**config.mk**
```make
export PLATFORM = ihp-sg13g2
export DESIGN_NAME = if_fetch
export DESIGN_NICKNAME = d
export VERILOG_FILES = /design/src/rtl/if_fetch_pkg.sv /design/src/rtl/fetch_pc_sel.sv /design/src/rtl/if_fetch.sv
export SDC_FILE = /design/constraint.sdc
export NUM_CORES = 1
export LEC_CHECK = 0
export BUFFER_PORTS_ARGS = -buffer_cell sg13g2_buf_4
export CAP_MARGIN = 20
export CORE_MARGIN = 25
export CORE_UTILIZATION = 55
export CTS_CLUSTER_SIZE = 4
export DETAILED_ROUTE_END_ITERATION = 16
export GPL_ROUTABILITY_DRIVEN = 1
export GPL_TIMING_DRIVEN = 1
export HOLD_SLACK_MARGIN = 0.15
export PLACE_DENSITY = 0.83
export REMOVE_ABC_BUFFERS = 1
export SYNTH_ARGS = -nofsm -noshare
export SYNTH_HDL_FRONTEND = slang
export SYNTH_SLANG_ARGS = --single-unit
```
**constraint.sdc**
```tcl
create_clock -name clk -period 2 [get_ports clk]
set_input_delay 0.4 -clock clk [delete_from_list [all_inputs] [get_ports clk]]
set_output_delay 0.4 -clock clk [all_outputs]
set_load 0.005 [all_outputs]
```
**src/rtl/if_fetch_pkg.sv**
```systemverilog
// Shared constants and types for the instruction-fetch stage.
package if_fetch_pkg;

    localparam int unsigned INST_ADDR_W   = 32;
    localparam int unsigned INST_W        = 32;
    localparam int unsigned STALL_W       = 6;
    localparam int unsigned FETCH_STATE_W = 2;

    typedef logic [INST_ADDR_W-1:0] inst_addr_t;
    typedef logic [INST_W-1:0]      inst_t;
    typedef logic [STALL_W-1:0]     stall_t;

    // Value of a stall bit: STOP holds the stage, NOSTOP lets it run.
    localparam logic STOP   = 1'b1;
    localparam logic NOSTOP = 1'b0;

    // Encodes as a NOP.
    localparam inst_t ZERO_WORD = '0;

    typedef enum logic [FETCH_STATE_W-1:0] {
        S_IDLE  = 2'd0,
        S_FETCH = 2'd1,
        S_HOLD  = 2'd2,
        S_DRAIN = 2'd3
    } fetch_state_e;

endpackage

```
**src/rtl/fetch_pc_sel.sv**
```systemverilog
// Next-PC selection: flush address, then pending branch, then live branch, then pc+4.
module fetch_pc_sel
    import if_fetch_pkg::*;
(
    input  logic [31:0] pc,
    input  logic        pend_flag,
    input  logic [31:0] pend_target,
    input  logic        branch_flag,
    input  logic [31:0] branch_target,
    input  logic        flush,
    input  logic [31:0] new_pc,
    output logic [31:0] next_pc
);

    // Priority select; the increment wraps naturally at 32 bits.
    always_comb begin
        next_pc = pc + 32'd4;
        if (flush) begin
            next_pc = new_pc;
        end else if (pend_flag) begin
            next_pc = pend_target;
        end else if (branch_flag) begin
            next_pc = branch_target;
        end
    end

endmodule

```
**src/rtl/if_fetch.sv**
```systemverilog
// Instruction-fetch stage: PC, imem handshake, stall/branch/flush handling.
// Optional feature macro: FETCH_ALIGN_CHECK_EN (misaligned fetch raises exc_adel
// instead of issuing a request).
module if_fetch
    import if_fetch_pkg::*;
#(
    parameter logic [31:0] RESET_PC = 32'h0000_0000
) (
    input  logic        clk,
    input  logic        rst,
    input  logic [5:0]  stall,
    input  logic        branch_flag,
    input  logic [31:0] branch_target,
    input  logic        flush,
    input  logic [31:0] new_pc,
    output logic        imem_req,
    output logic [31:0] imem_addr,
    input  logic        imem_ack,
    input  logic [31:0] imem_rdata,
    output logic [31:0] if_pc,
    output logic [31:0] if_inst,
    output logic        stallreq_if,
    output logic        exc_adel
);

    fetch_state_e state_q, state_d;
    logic [31:0]  pc_q, pc_d;
    logic         pend_flag_q, pend_flag_d;
    logic [31:0]  pend_target_q, pend_target_d;
    logic [31:0]  inst_buf_q, inst_buf_d;
    logic [31:0]  drain_target_q, drain_target_d;
    logic [31:0]  next_pc;
    logic         advance;
    logic         misaligned;

    // Only stall bit 0 concerns this stage.
    logic unused_stall;
    assign unused_stall = ^stall[5:1];

    fetch_pc_sel u_pc_sel (
        .pc            (pc_q),
        .pend_flag     (pend_flag_q),
        .pend_target   (pend_target_q),
        .branch_flag   (branch_flag),
        .branch_target (branch_target),
        .flush         (flush),
        .new_pc        (new_pc),
        .next_pc       (next_pc)
    );

    // Alignment check on the current PC (compiled out by default).
    always_comb begin
        misaligned = 1'b0;
`ifdef FETCH_ALIGN_CHECK_EN
        misaligned = (state_q == S_FETCH) && (pc_q[1:0] != 2'b00);
`endif
    end

    // State register and fetch bookkeeping.
    always_ff @(posedge clk or negedge rst) begin
        if (!rst) begin
            state_q        <= S_IDLE;
            pc_q           <= RESET_PC;
            pend_flag_q    <= 1'b0;
            pend_target_q  <= '0;
            inst_buf_q     <= ZERO_WORD;
            drain_target_q <= '0;
        end else begin
            state_q        <= state_d;
            pc_q           <= pc_d;
            pend_flag_q    <= pend_flag_d;
            pend_target_q  <= pend_target_d;
            inst_buf_q     <= inst_buf_d;
            drain_target_q <= drain_target_d;
        end
    end

    // Next-state and output decode.
    always_comb begin
        state_d        = state_q;
        pc_d           = pc_q;
        pend_flag_d    = pend_flag_q;
        pend_target_d  = pend_target_q;
        inst_buf_d     = inst_buf_q;
        drain_target_d = drain_target_q;
        advance        = 1'b0;
        imem_req       = 1'b0;
        imem_addr      = '0;
        if_pc          = '0;
        if_inst        = ZERO_WORD;
        stallreq_if    = 1'b0;
        exc_adel       = 1'b0;

        case (state_q)
            S_IDLE: begin
                state_d = S_FETCH;
            end
            S_FETCH: begin
                if_pc = pc_q;
                if (misaligned) begin
                    // No request; PC keeps moving so the exception path can flush.
                    exc_adel = 1'b1;
                    advance  = (stall[0] == NOSTOP);
                end else begin
                    imem_req  = 1'b1;
                    imem_addr = pc_q;
                    if (imem_ack) begin
                        if_inst = imem_rdata;
                        if (stall[0] == NOSTOP) begin
                            advance = 1'b1;
                        end else begin
                            inst_buf_d = imem_rdata;
                            state_d    = S_HOLD;
                        end
                    end else begin
                        stallreq_if = 1'b1;
                    end
                end
            end
            S_HOLD: begin
                if_pc   = pc_q;
                if_inst = inst_buf_q;
                if (stall[0] == NOSTOP) begin
                    advance = 1'b1;
                    state_d = S_FETCH;
                end
            end
            S_DRAIN: begin
                // Keep the stale request stable until memory answers it.
                if_pc       = pc_q;
                imem_req    = 1'b1;
                imem_addr   = pc_q;
                stallreq_if = 1'b1;
                if (imem_ack) begin
                    pc_d    = drain_target_q;
                    state_d = S_FETCH;
                end
            end
            default: begin
                state_d = S_IDLE;
            end
        endcase

        if (advance) begin
            pc_d        = next_pc;
            pend_flag_d = 1'b0;
        end else if (branch_flag) begin
            pend_flag_d   = 1'b1;
            pend_target_d = branch_target;
        end

        // Flush overrides everything; an unanswered request must drain first.
        if (flush) begin
            pend_flag_d = 1'b0;
            if_inst     = ZERO_WORD;
            if ((state_q == S_FETCH && !imem_ack && !misaligned) ||
                (state_q == S_DRAIN && !imem_ack)) begin
                drain_target_d = next_pc;
                state_d        = S_DRAIN;
            end else begin
                pc_d    = next_pc;
                state_d = S_FETCH;
            end
        end
    end

endmodule
```
-- Yosys cells after proc, flatten, opt, wreduce, memory -nomap -nowiden
Cells that the tools add are included.
- flip-flop bits (word level): 131
- output and inout port bits: 99
- word-level logic and storage cells: 56
- add/subtract/negate cells: 1
- equality and inequality tests: 7
- multiplexer cells: 29
- bitwise operators: 1
- reductions and logical operators: 12
- operators by type and width (kind ; number):
    $mux W32 ; 12
    $pmux W32 S2 ; 1
    $add A32 B3 Y32 const B ; 1
    $mux W2 ; 6
    $ne A3 B3 Y1 const B ; 4
    $pmux W2 S4 ; 1
    $mux W1 ; 7
    $eq A2 B2 Y1 const B ; 2
    $pmux W1 S2 ; 2
    $reduce_and A2 Y1 ; 2
    $reduce_and A4 Y1 ; 1
    $reduce_and A3 Y1 ; 1
    $reduce_bool A3 Y1 ; 1
    $reduce_or A3 Y1 ; 1
    $eq A2 B1 Y1 const B ; 1
    $logic_and A1 B1 Y1 ; 2
    $logic_not A2 Y1 ; 1
    $reduce_or A2 Y1 ; 1
    $logic_not A1 Y1 ; 1
    $logic_or A1 B1 Y1 ; 1
    $not A1 Y1 ; 1

-- Depth between registers and ports, before layout
Gate-level depths: netlist of run 1.
- depth after elaboration: 7
- gate-level depth with buffers: 10

-- Hierarchy
A second synthesis of run 1 with hierarchy kept.
- cells, all modules: 741
- area, all modules: 13823.6 µm²
- modules (own cells, without submodules) (module ; instances ; cells an instance ; area an instance (µm²) ; sequential area each (µm²)):
    if_fetch ; 1 ; 490 ; 11405.9 ; 6417.5
    fetch_pc_sel ; 1 ; 251 ; 2417.7 ; 0.0

-- Worst setup path after synthesis of run 1
Ideal clock, no wire load.
- kind: input -> register
- start: input port imem_ack
- end: register pc_q[23]
- library setup time: 0.138 ns
- arrival time: 1.322 ns
- data required time: 1.862 ns
- slack: 0.539 ns
- cell stages on the path: 8
- path buffers: 5
- cell sequence: buf_1 nand3_1 buf_1 buf_2 buf_2 buf_1 o21ai_1 a221oi_1
- word-level cells in the longest chain between the ends: 5
- ends and longest elaborated chain (item ; line ; RTL):
    from (decl) ; if_fetch.sv:18 ; input logic imem_ack,
    $mux W1, or another cell as far along ; if_fetch.sv:107 ; if (imem_ack) begin
    $pmux W1 S2, or another cell as far along ; if_fetch.sv:94 ; case (state_q)
    $mux W32 / $logic_or A1 B1 Y1 (equally long branches) ; if_fetch.sv:144, if_fetch.sv:156 ;
    $mux W32 ; if_fetch.sv:156 ; if ((state_q == S_FETCH && !imem_ack && !misaligned) ||
    $mux W32 (*) ; if_fetch.sv:153 ; if (flush) begin
    net pc_d[23] ; if_fetch.sv:27 ; logic [31:0] pc_q, pc_d;
    to (signal assigned) ; if_fetch.sv:70 ; pc_q <= pc_d;
    to (decl) ; if_fetch.sv:27 ;
Mark *: on every way through the listed nets, which the timed path passes. The rest lies on a longest branch.
A chain may end at the register's enable or synchronous reset.

-- Worst setup path in the final report of run 1
- start: register pc_q[3]
- end: register pc_q[29]
- word-level cells in the longest chain between the ends: 7
- ends and longest elaborated chain (item ; line ; RTL):
    $add A32 B3 Y32 (*) ; fetch_pc_sel.sv:17 ; next_pc = pc + 32'd4;
    $mux W32 (*) ; fetch_pc_sel.sv:22 ; end else if (branch_flag) begin
    $mux W32 (*) ; fetch_pc_sel.sv:20 ; end else if (pend_flag) begin
    $mux W32 (*) ; fetch_pc_sel.sv:18 ; if (flush) begin
    $mux W32 ; if_fetch.sv:144 ; if (advance) begin
    $mux W32 ; if_fetch.sv:156 ;
    $mux W32 (*) ; if_fetch.sv:153 ;
    net pc_d[29] ; if_fetch.sv:27 ;
Marks and branches as above.

==> results.ini, run 1 <==
[timing]
final.min_clock_period_ns = 1.89
final.hold.worst_slack_ns = 0.199
worst_slew_pin_slew_ns = 0.443
final-hold-violation-count = 0
pins_over_their_fanout_limit = 1
finClkSkew_ns = 0.00449
max-slew-margin-rel_pct = 82.3
final_critical_path_setup_slack_ns = 0.113
rsz0062_at_grt = false
report.final.setup_viol = 0
final.period_utilization_pct = 94.4
setup-tns-final_ns = 0
maxSlewViolCount = 0
max_freq_mhz = 530

[critical_path]
critPathArrivalTime_ns = 2.11
criticalPathCategory = flip-flop to flip-flop
crit_fanout = 7
number_of_cells_on_the_worst_reg_to_reg_path = 7
setup.worst_path.start_class = flip-flop
worst-endpoint-required_ns = 2.23
worstSetupEndpointType = flip-flop

[floorplan]
design.portCount = 206
initial_utilization_pct = 56.5
floorplan.die.height_um = 209
rows = 41
tap-cell-count = 0
core_area_um2 = 24500
floorplan.die_area_um2 = 43500
die_w_um = 209

[power_and_ir_drop]
share_of_total_power_in_combinational_logic_pct = 17.8
power.switching_mw = 1.94
seq_power_share_pct = 46.7
total_power_divided_by_cell_area_nw_per_um2 = 508
vdd.ir_drop.worst_uv = 6940
p_clk_share_pct = 35.6
report.power.total_mw = 9.38
static-leakage-power_nw = 544
internal_power_consumption_mw = 7.44
power_switching_share_pct = 20.7

[clock_tree]
clkLatencyLatePin_ns = 0.37
clockBufferDepth = 3
root_buffer = sg13g2_buf_8
cts_tree = built
cts_sinks = 131
tritoncts.num_buffers = 49
ctsHtreeMaxLevel = 5
cts.reportedPaths.clkPinSlew_ns = 0.02

[synth]
ys_dominant_reg_cell = sg13g2_dfrbpq_1
yosysSeqAreaShare_pct = 46.4
synth.avg_cell_area_um2 = 16.5
post_synth_num_cell_types = 30
synth_cells = 840
postSynthRegisterBits = 131
ys.warnings.count = 1
combined_area_of_all_synthesized_cells_um2 = 13800

[place]
dp_hpwl_um = 28300
port-buffer-count = 199
place_congestion = 0.514
detailedPlace.worstSlack_ns = 0.236

[routing]
ant_nets = 0
final_routed_wirelength_across_all_metal_layers_um = 36000
avgRoutedWirePerCell_um = 32.0
drtIter0Drc = 491
initial_drt_pass_iterations = 5
route.detailed.drc = 0
avgViaCountPerCell = 6.39
route.vias.total = 7185

[layout]
fillers = 1045
final_cell_mix = sg13g2_buf_4, sg13g2_dfrbpq_1, sg13g2_buf_1
antenna-diode-count = 0
drive_above_1_share_pct = 23.7
nNetsFinal = 1230
area.growth.synth_to_final_pct = 33.4
layout.cells.most_common = sg13g2_buf_4

[global_route]
grt_start_max_net_pins = 17
gr-total-overflow = 0
wire_length_of_the_first_global_routing_pass_um = 53300
number_of_antenna_violations_at_the_first_check_in_global_routing = 0
grtUsageTotal_pct = 10.9
grt_pass1_vias = 7195

[worst_hold_path]
holdCritPathClass = input port to flip-flop
worstHoldPathCells = 2

[run_status]
status = finished, violations left
violations_in_the_final_reports = max-fanout violations

[run]
maxCapViolCount = 0

what timing repair did:
item                       CTS  global route
hold buffers                 0             0
setup buffers                0             0
setup endpoints to repair    1             9
gates resized for setup      1             2
hold endpoints to repair     0             0
per-layer routing:
layer,routed length (um),global-route usage (%)
Metal4,1570,0.420
Metal2,19200,28.0
Metal5,0,0
Metal3,15200,16.5
critical path, cell delays in order, from the launching register on:
cell and delay, ns:
sg13g2_dfrbpq_1 0.27, sg13g2_nand4_1 0.26, sg13g2_nor4_2 0.33, sg13g2_nand4_1 0.24
sg13g2_buf_1 0.22, sg13g2_nor2_1 0.18, sg13g2_xnor2_1 0.11, sg13g2_a221oi_1 0.15
sequential cells by signal, summed over array words and instances (netlist names):
name	flops
inst_buf_q	32
pc_q	32
state_q	2
drain_target_q	32
pend_target_q	32
pend_flag_q	1
per-stage QoR:
step	cells	utilization [%]	instance area, um^2
floorplan	753	-	13100
global placement	1072	69.2	16900
detailed placement	1072	69.2	16900
CTS	1124	75.4	18500
global route	1124	75.4	18500
finish	1124	75.4	18500
cells by family after synthesis:
kind of cell / after synthesis / synth area share, %
xor gates and xnor gates: 22 / 2.31
DFF: 131 / 46.4
AOI/OAI and AO/OA: 187 / 14.1
other: 1 / 0.0525
and+or+nand+nor: 282 / 17.4
muxes: 104 / 13.6
buffers and inverters: 113 / 6.18
cell type report:
| class | count | area (um^2) | area share [%] |
|---|---|---|---|
| clock buffer | 49 | 1500 | 8.15 |
| timing repair buffer | 319 | 3800 | 20.6 |
| sequential | 131 | 6420 | 34.8 |
| tie | 1 | 7.26 | 0.0393 |
| inverter | 26 | 142 | 0.767 |
| multi-input combinational | 595 | 6570 | 35.6 |
| clock inverter | 3 | 16.3 | 0.0885 |
synthesized netlist by cell type (all sizes together), types with 3 or more instances:
| cell type | instances | area share, % |
|---|---|---|
| a21oi | 40 | 2.6 |
| nand3b | 3 | 0.28 |
| a22oi | 41 | 3.2 |
| nor2b | 28 | 1.8 |
| nor4 | 3 | 0.39 |
| xor2 | 4 | 0.42 |
| nand4 | 7 | 0.55 |
| and2 | 41 | 2.7 |
| nor2 | 70 | 3.7 |
| dfrbpq | 131 | 46 |
| nand2b | 25 | 1.6 |
| nand2 | 58 | 3.0 |
| nand3 | 18 | 1.2 |
| buf | 87 | 5.2 |
| nor3 | 21 | 1.4 |
| and3 | 3 | 0.28 |
| inv | 26 | 1.0 |
| mux2 | 104 | 14 |
| xnor2 | 18 | 1.9 |
| a21o | 3 | 0.28 |
| a221oi | 31 | 3.3 |
| o21ai | 72 | 4.7 |
power by group through the flow:
stage	sequential, mW	clock [mW]	combinational (mW)
2_1_floorplan	4.32	0	0.842
3_3_place_gp	4.39	0	1.61
3_5_place_dp	4.40	0	1.65
4_1_cts	4.38	3.35	1.67
5_1_grt	4.42	3.48	1.80
6_report	4.38	3.34	1.67
worst paths after layout:
path | endpoint | slack, ns | startpoint
worst max-delay path | pc_q[29] | 0.11 | pc_q[3]
worst min-delay path | state_q[0] | 0.20 | stall[0]
worst max register to register | pc_q[29] | 0.11 | pc_q[3]
worst min register to register | pend_target_q[5] | 0.28 | pend_target_q[5]
max in group asynchronous | pc_q[5] | 1.21 | rst
min in group asynchronous | inst_buf_q[20] | 0.38 | rst
No activity file was read; power rests on OpenSTA's default activity.
==> run 2: changes to the inputs <==
CELL_PAD_IN_SITES_DETAIL_PLACEMENT = 0   (was not set)
CELL_PAD_IN_SITES_GLOBAL_PLACEMENT = 2   (was not set)
CORE_UTILIZATION = 35   (was 55)
PLACE_DENSITY = not set   (was 0.83)
PLACE_DENSITY_LB_ADDON = 0.1   (was not set)
==> run 2 against run 1 <==
The run still ends with max-fanout violations unresolved. Non-clock buffer count rose by 3. Register-to-register slack improved by 0.24 ns. Via count fell by 1.9%. Worst hold slack got worse by 0.0032 ns. Core utilization fell by 28 points. Flip-flop and latch count did not move. Total power rose by 0.41%. First-iteration DRC count fell by 19%. Sequential share of layout area fell by 0.14 points. Maximum frequency rose by 3.6%. Clock skew rose by 0.0013 ns. Largest cell class unchanged. Largest power group unchanged.
==> results.ini, run 2 (synthesized netlist as in run 1, its figures left out) <==
[run_status]
status = finished, violations left
violations_in_the_final_reports = max-fanout violations

[floorplan]
die_w_um = 249
design.portCount = 206
rows = 52
tap-cell-count = 0
initial_utilization_pct = 35.5
floorplan.die.height_um = 249
core_area_um2 = 39000
floorplan.die_area_um2 = 61900

[place]
place_congestion = 0.545
detailedPlace.worstSlack_ns = 0.128
dp.cells = 1072
dp_hpwl_um = 31700
port-buffer-count = 199

[worst_hold_path]
holdCritPathClass = input port to flip-flop
worstHoldPathCells = 3

[layout]
final_cell_mix = sg13g2_buf_4, sg13g2_dfrbpq_1, sg13g2_mux2_1
drive_above_1_share_pct = 25.0
final_cells = 1127
antenna-diode-count = 0
area.growth.synth_to_final_pct = 33.9
nNetsFinal = 1233
layout.cells.most_common = sg13g2_buf_4

[timing]
rsz0062_at_grt = false
worst_slew_pin_slew_ns = 0.455
max-slew-margin-rel_pct = 81.9
final_critical_path_setup_slack_ns = 0.179
final-hold-violation-count = 0
maxSlewViolCount = 0
report.final.setup_viol = 0
finClkSkew_ns = 0.00577
final.min_clock_period_ns = 1.82
pins_over_their_fanout_limit = 1
final.period_utilization_pct = 91.1
max_freq_mhz = 549

[global_route]
grt_start_max_net_pins = 17
grt_pass1_vias = 7579
wire_length_of_the_first_global_routing_pass_um = 58800
grtUsageTotal_pct = 8.45
gr-total-overflow = 0
number_of_antenna_violations_at_the_first_check_in_global_routing = 0

[critical_path]
number_of_cells_on_the_worst_reg_to_reg_path = 7
path_delay_family = buffers and inverters
crit_fanout = 8
critPathBufInv = 3
worst-endpoint-required_ns = 1.60
setup.worst_path.start_class = flip-flop
critical_path_cell_count = 7
timing.critical_path.cells = nand2_1 > nor2_1 > buf_2 > buf_2 > a22oi_1 > nor2_1 > buf_4
cpMaxStageDelayCell = sg13g2_dfrbpq_1
critPathArrivalTime_ns = 1.42
crit_path_max_incr_delay_ns = 0.26
criticalPathCategory = flip-flop to primary output
worstSetupEndpointType = primary output

[power_and_ir_drop]
report.power.total_mw = 9.42
seq_power_share_pct = 46.5
p_clk_share_pct = 35.8
total_power_divided_by_cell_area_nw_per_um2 = 508
power_switching_share_pct = 20.9
share_of_total_power_in_combinational_logic_pct = 17.7
power.switching_mw = 1.97
vdd.ir_drop.worst_uv = 8110
static-leakage-power_nw = 1410
internal_power_consumption_mw = 7.45

[clock_tree]
cts_sinks = 131
ctsHoldBuffers = 0
cts_tree = built
tritoncts.num_buffers = 49
cts.reportedPaths.clkPinSlew_ns = 0.03
ctsHtreeMaxLevel = 5
root_buffer = sg13g2_buf_8
clockBufferDepth = 3
clkLatencyLatePin_ns = 0.37

[routing]
route.detailed.drc = 0
final_routed_wirelength_across_all_metal_layers_um = 39500
avgViaCountPerCell = 6.26
route.vias.total = 7051
drtIter0Drc = 396
ant_nets = 0
avgRoutedWirePerCell_um = 35.1
initial_drt_pass_iterations = 4

[run]
maxCapViolCount = 0

-- run 2: cell types whose count changed in the layout (fill, tap and decap cells not counted), sizes merged --
cell,change
buf,+3
-- run 2: per-layer routing --
layer   up-vias  track usage [%]  routed length [um]
Metal5        -                0                   0
Metal4        0            0.182                 862
Metal3      133             14.1               18400
Metal2     3309             20.1               20300
Metal1     3609                -                   -
-- run 2: power by group through the flow --
stage | combinational, mW | clock, mW | sequential [mW]
after floorplan | 0.842 | 0 | 4.32
after global placement | 1.65 | 0 | 4.39
after detailed placement | 1.68 | 0 | 4.41
after CTS | 1.69 | 3.40 | 4.38
after global routing | 1.84 | 3.53 | 4.43
final | 1.67 | 3.37 | 4.38
-- run 2: cell type report --
type | instances | area, um^2
clock buffer | 49 | 1500
clock inverter | 3 | 16.3
fill | 2342 | 20400
inverter | 26 | 142
multi-input combinational | 595 | 6570
sequential | 131 | 6420
tie | 1 | 7.26
timing repair buffer | 322 | 3880
-- run 2: final timing paths --
check | startpoint | end | slack [ns]
worst min-delay path | new_pc[22] | pc_q[22] | 0.20
min in group asynchronous | rst | drain_target_q[11] | 0.27
worst max-delay path | state_q[0] | if_inst[27] | 0.18
worst min register to register | drain_target_q[17] | drain_target_q[17] | 0.28
worst max register to register | state_q[1] | pc_q[28] | 0.35
max in group asynchronous | rst | pc_q[7] | 1.15
-- run 2: tightest hold or removal path: stages --
cell	delay (ns)
sg13g2_buf_4	0.06
sg13g2_nand2_1	0.03
sg13g2_o21ai_1	0.04
-- run 2: timing repair --
action,CTS,global route
pin swaps,0,1
gates resized for setup,1,6
setup buffers,0,3
setup endpoints to repair,30,30
-- run 2: per-stage QoR --
| stage | TNS [ns] | area (um^2) | util (%) | hold WS, ns |
|---|---|---|---|---|
| after floorplan | -23.66 | 13100 | - | 0.262 |
| after global placement | 0 | 17000 | 43.5 | 0.273 |
| after detailed placement | 0 | 17000 | 43.5 | 0.278 |
| after CTS | 0 | 18500 | 47.4 | 0.178 |
| after global routing | 0 | 18500 | 47.6 | 0.175 |
| final | 0 | 18500 | 47.6 | 0.196 |
==> run 3: changes to the inputs <==
ABC_AREA = 1   (was not set)
CORE_UTILIZATION = 34   (was 35)
==> run 3 against run 2 <==
The flow finishes with violations (max-fanout violations, negative setup slack). Register-to-register slack worse by 0.54 ns. Sequential power grew 5.3%. Count of clock-buffer cells in the layout unchanged. Critical path depth up 14. Total power increased by 7.2%. Worst hold slack better by 0.016 ns. First-iteration DRC count decreased by 29%. Highest routed layer is now Metal5.
==> results.ini, run 3 <==
[run_status]
status = finished, violations left
violations_in_the_final_reports = max-fanout violations, negative setup slack

[synth]
post_synth_most_frequent_cells = sg13g2_nand2_1, sg13g2_dfrbpq_1, sg13g2_inv_1
ys.warnings.count = 1
synthTopCellsByArea = sg13g2_dfrbpq_1, sg13g2_nand2_1, sg13g2_mux2_1
synth_top_cell_area_share_pct = 46.2
post_synth_num_cell_types = 28
cell_taking_the_most_area_after_synthesis = sg13g2_dfrbpq_1
postSynthRegisterBits = 131
post-synth-top-count-cell = sg13g2_nand2_1
yosysSeqAreaShare_pct = 46.2
ys_dominant_reg_cell = sg13g2_dfrbpq_1
synth.avg_cell_area_um2 = 14.4
synth_cells = 967
combined_area_of_all_synthesized_cells_um2 = 13900

[critical_path]
reg2reg_from = pc_q[3]
path_delay_family = simple AND/OR/NAND/NOR gates
crit_fanout = 5
crit_path_max_incr_delay_ns = 0.18
critPathArrivalTime_ns = 2.43
cpMaxStageDelayCell = sg13g2_dfrbpq_2
endpoint_of_the_worst_register_to_register_path = pc_q[29]
timing.critical_path.cells = nand2_2 > nor3_2 > nand4_1 > buf_2 > nor3_2 > nand4_1 > nor3_2 > nand4_1 > buf_2 > nor3_2 > nand4_1 > buf_4 > nor3_2 > buf_2 > nand2b_2 > nand2_2 > nand3_1 > nand2_1 > nand2_1 > nand2_2 > a21oi_2
reg2reg_slack_ns = -0.19
worstSetupEndpointType = flip-flop
worst-endpoint-required_ns = 2.25
number_of_cells_on_the_worst_reg_to_reg_path = 21
critPathBufInv = 4
setup.worst_path.start_class = flip-flop
criticalPathCategory = flip-flop to flip-flop
critical-path-top-cell-by-count = sg13g2_nor3_2

[timing]
pins_over_their_fanout_limit = 1
final_critical_path_setup_slack_ns = -0.185
finClkSkew_ns = 0.00740
max_freq_mhz = 458
report.final.setup_viol = 17
final.period_utilization_pct = 109
rsz0062_at_grt = true
maxSlewViolCount = 0
final.min_clock_period_ns = 2.19
max-slew-margin-rel_pct = 85.5
worst_slew_pin_slew_ns = 0.363
final-hold-violation-count = 0

[global_route]
grt_start_max_net_pins = 17
grt_pass1_vias = 8241
number_of_antenna_violations_at_the_first_check_in_global_routing = 0
grtUsageTotal_pct = 8.11
gr-total-overflow = 0
wire_length_of_the_first_global_routing_pass_um = 59200

[layout]
post-route-util_pct = 47.2
nNetsFinal = 1431
layout.cell_area.non_filler_um2 = 19100
antenna-diode-count = 0
area.growth.synth_to_final_pct = 37.4
layout.cells.most_common = sg13g2_buf_4
drive_above_1_share_pct = 22.9
final_cell_mix = sg13g2_buf_4, sg13g2_buf_1, sg13g2_nand2_1

[power_and_ir_drop]
total_power_divided_by_cell_area_nw_per_um2 = 529
report.power.total_mw = 10.1
static-leakage-power_nw = 1450
vdd.ir_drop.worst_uv = 13300

[routing]
drtIter0Drc = 283
initial_drt_pass_iterations = 4
route.detailed.drc = 0
avgRoutedWirePerCell_um = 29.2
route.vias.total = 7393
ant_nets = 0
avgViaCountPerCell = 5.58
final_routed_wirelength_across_all_metal_layers_um = 38700

[floorplan]
rows = 53
initial_utilization_pct = 34.4
design.portCount = 206
tap-cell-count = 0
core_area_um2 = 40400
floorplan.die.height_um = 252
die_w_um = 252
floorplan.die_area_um2 = 63500

[place]
dp_hpwl_um = 31900
port-buffer-count = 199
postPlaceCellArea_um2 = 17300
place_congestion = 0.537
detailedPlace.worstSlack_ns = -0.180

[clock_tree]
clockBufferDepth = 3
cts_tree = built
ctsHoldBuffers = 0
cts_sinks = 131
clkLatencyLatePin_ns = 0.37
tritoncts.num_buffers = 49
ctsHtreeMaxLevel = 5
cts.reportedPaths.clkPinSlew_ns = 0.03
root_buffer = sg13g2_buf_8

[run]
maxCapViolCount = 0

[worst_hold_path]
holdCritStartpoint = branch_target[11]
holdCritPathClass = input port to flip-flop
worstHoldEndpoint = pend_target_q[11]
worstHoldPathCells = 3

[run 3: cell types whose count changed in the layout (fill, tap and decap cells not counted), moves of 18 or more]
| cell | delta |
|---|---|
| sg13g2_nor3_1 | -18 |
| sg13g2_nand2_1 | +78 |
| sg13g2_inv_1 | +95 |
| sg13g2_buf_1 | +58 |
| sg13g2_nor2b_1 | -22 |
| sg13g2_mux2_1 | -49 |
| sg13g2_and2_1 | -41 |
| sg13g2_a21oi_1 | +42 |
| sg13g2_nor2_1 | +44 |
[run 3: per-layer routing]
metal   wire (um)  vias up  track usage (%)
Metal1          -     4010                -
Metal2      19100     3323             18.1
Metal3      19200       58             14.5
Metal4        343        2            0.140
Metal5          1        -                0
[run 3: timing repair]
| item | in CTS | in global routing |
|---|---|---|
| setup endpoints to repair | 56 | 64 |
| hold endpoints to repair | 0 | 0 |
| pin swaps | 2 | 5 |
| gates resized for setup | 10 | 19 |
| setup buffers | 25 | 4 |
[run 3: stage by stage]
stage          hold WS, ns  cells  TNS, ns
2_1_floorplan        0.266    899  -122.14
3_3_place_gp         0.276   1257    -1.28
3_5_place_dp         0.280   1257    -1.56
4_1_cts              0.184   1334    -2.39
5_1_grt              0.183   1325    -6.38
6_report             0.212   1325    -2.11
[run 3: kinds of logic after synthesis]
family          synth area share (%)
buf+inv                         9.64
flops                           46.2
xor+xnor                       0.523
other cells                   0.0523
simple gates                    19.7
mux                             7.19
compound gates                  16.6
[run 3: worst max-delay path by stage]
stage                           from                 end  slack, ns  depth (start not counted)
final                        pc_q[3]            pc_q[29]      -0.19                         21
after global routing         pc_q[3]  drain_target_q[27]      -0.42                         20
after CTS                    pc_q[3]            pc_q[25]      -0.17                         18
after detailed placement     pc_q[2]            pc_q[29]      -0.18                         21
after global placement       pc_q[3]            pc_q[31]      -0.14                         21
after floorplan           state_q[0]       inst_buf_q[0]      -1.38                          4
[run 3: cell type report]
type                    instances  area [um^2]
repair buffers                374         4230
clock inverters                 3         16.3
clock buffers                  49         1500
inverters                     127          702
flip-flops and latches        131         6420
multi-input cells             640         6190
tie cells                       1         7.26
fillers                      2535        21300
[run 3: power by group]
part	internal (mW)	switching, mW
Clock	2.37	0.976
Combinational	1.11	1.03
Sequential	4.35	0.258
Total	7.83	2.26
[run 3: worst reg2reg max path: stages, from the launching register on]
cell and delay (ns):
sg13g2_dfrbpq_2 0.18, sg13g2_nand2_2 0.07, sg13g2_nor3_2 0.11, sg13g2_nand4_1 0.10, sg13g2_buf_2 0.11, sg13g2_nor3_2 0.08
sg13g2_nand4_1 0.15, sg13g2_nor3_2 0.13, sg13g2_nand4_1 0.12, sg13g2_buf_2 0.11, sg13g2_nor3_2 0.09, sg13g2_nand4_1 0.11
sg13g2_buf_4 0.11, sg13g2_nor3_2 0.08, sg13g2_buf_2 0.13, sg13g2_nand2b_2 0.07, sg13g2_nand2_2 0.04, sg13g2_nand3_1 0.07
sg13g2_nand2_1 0.05, sg13g2_nand2_1 0.06, sg13g2_nand2_2 0.05, sg13g2_a21oi_2 0.05
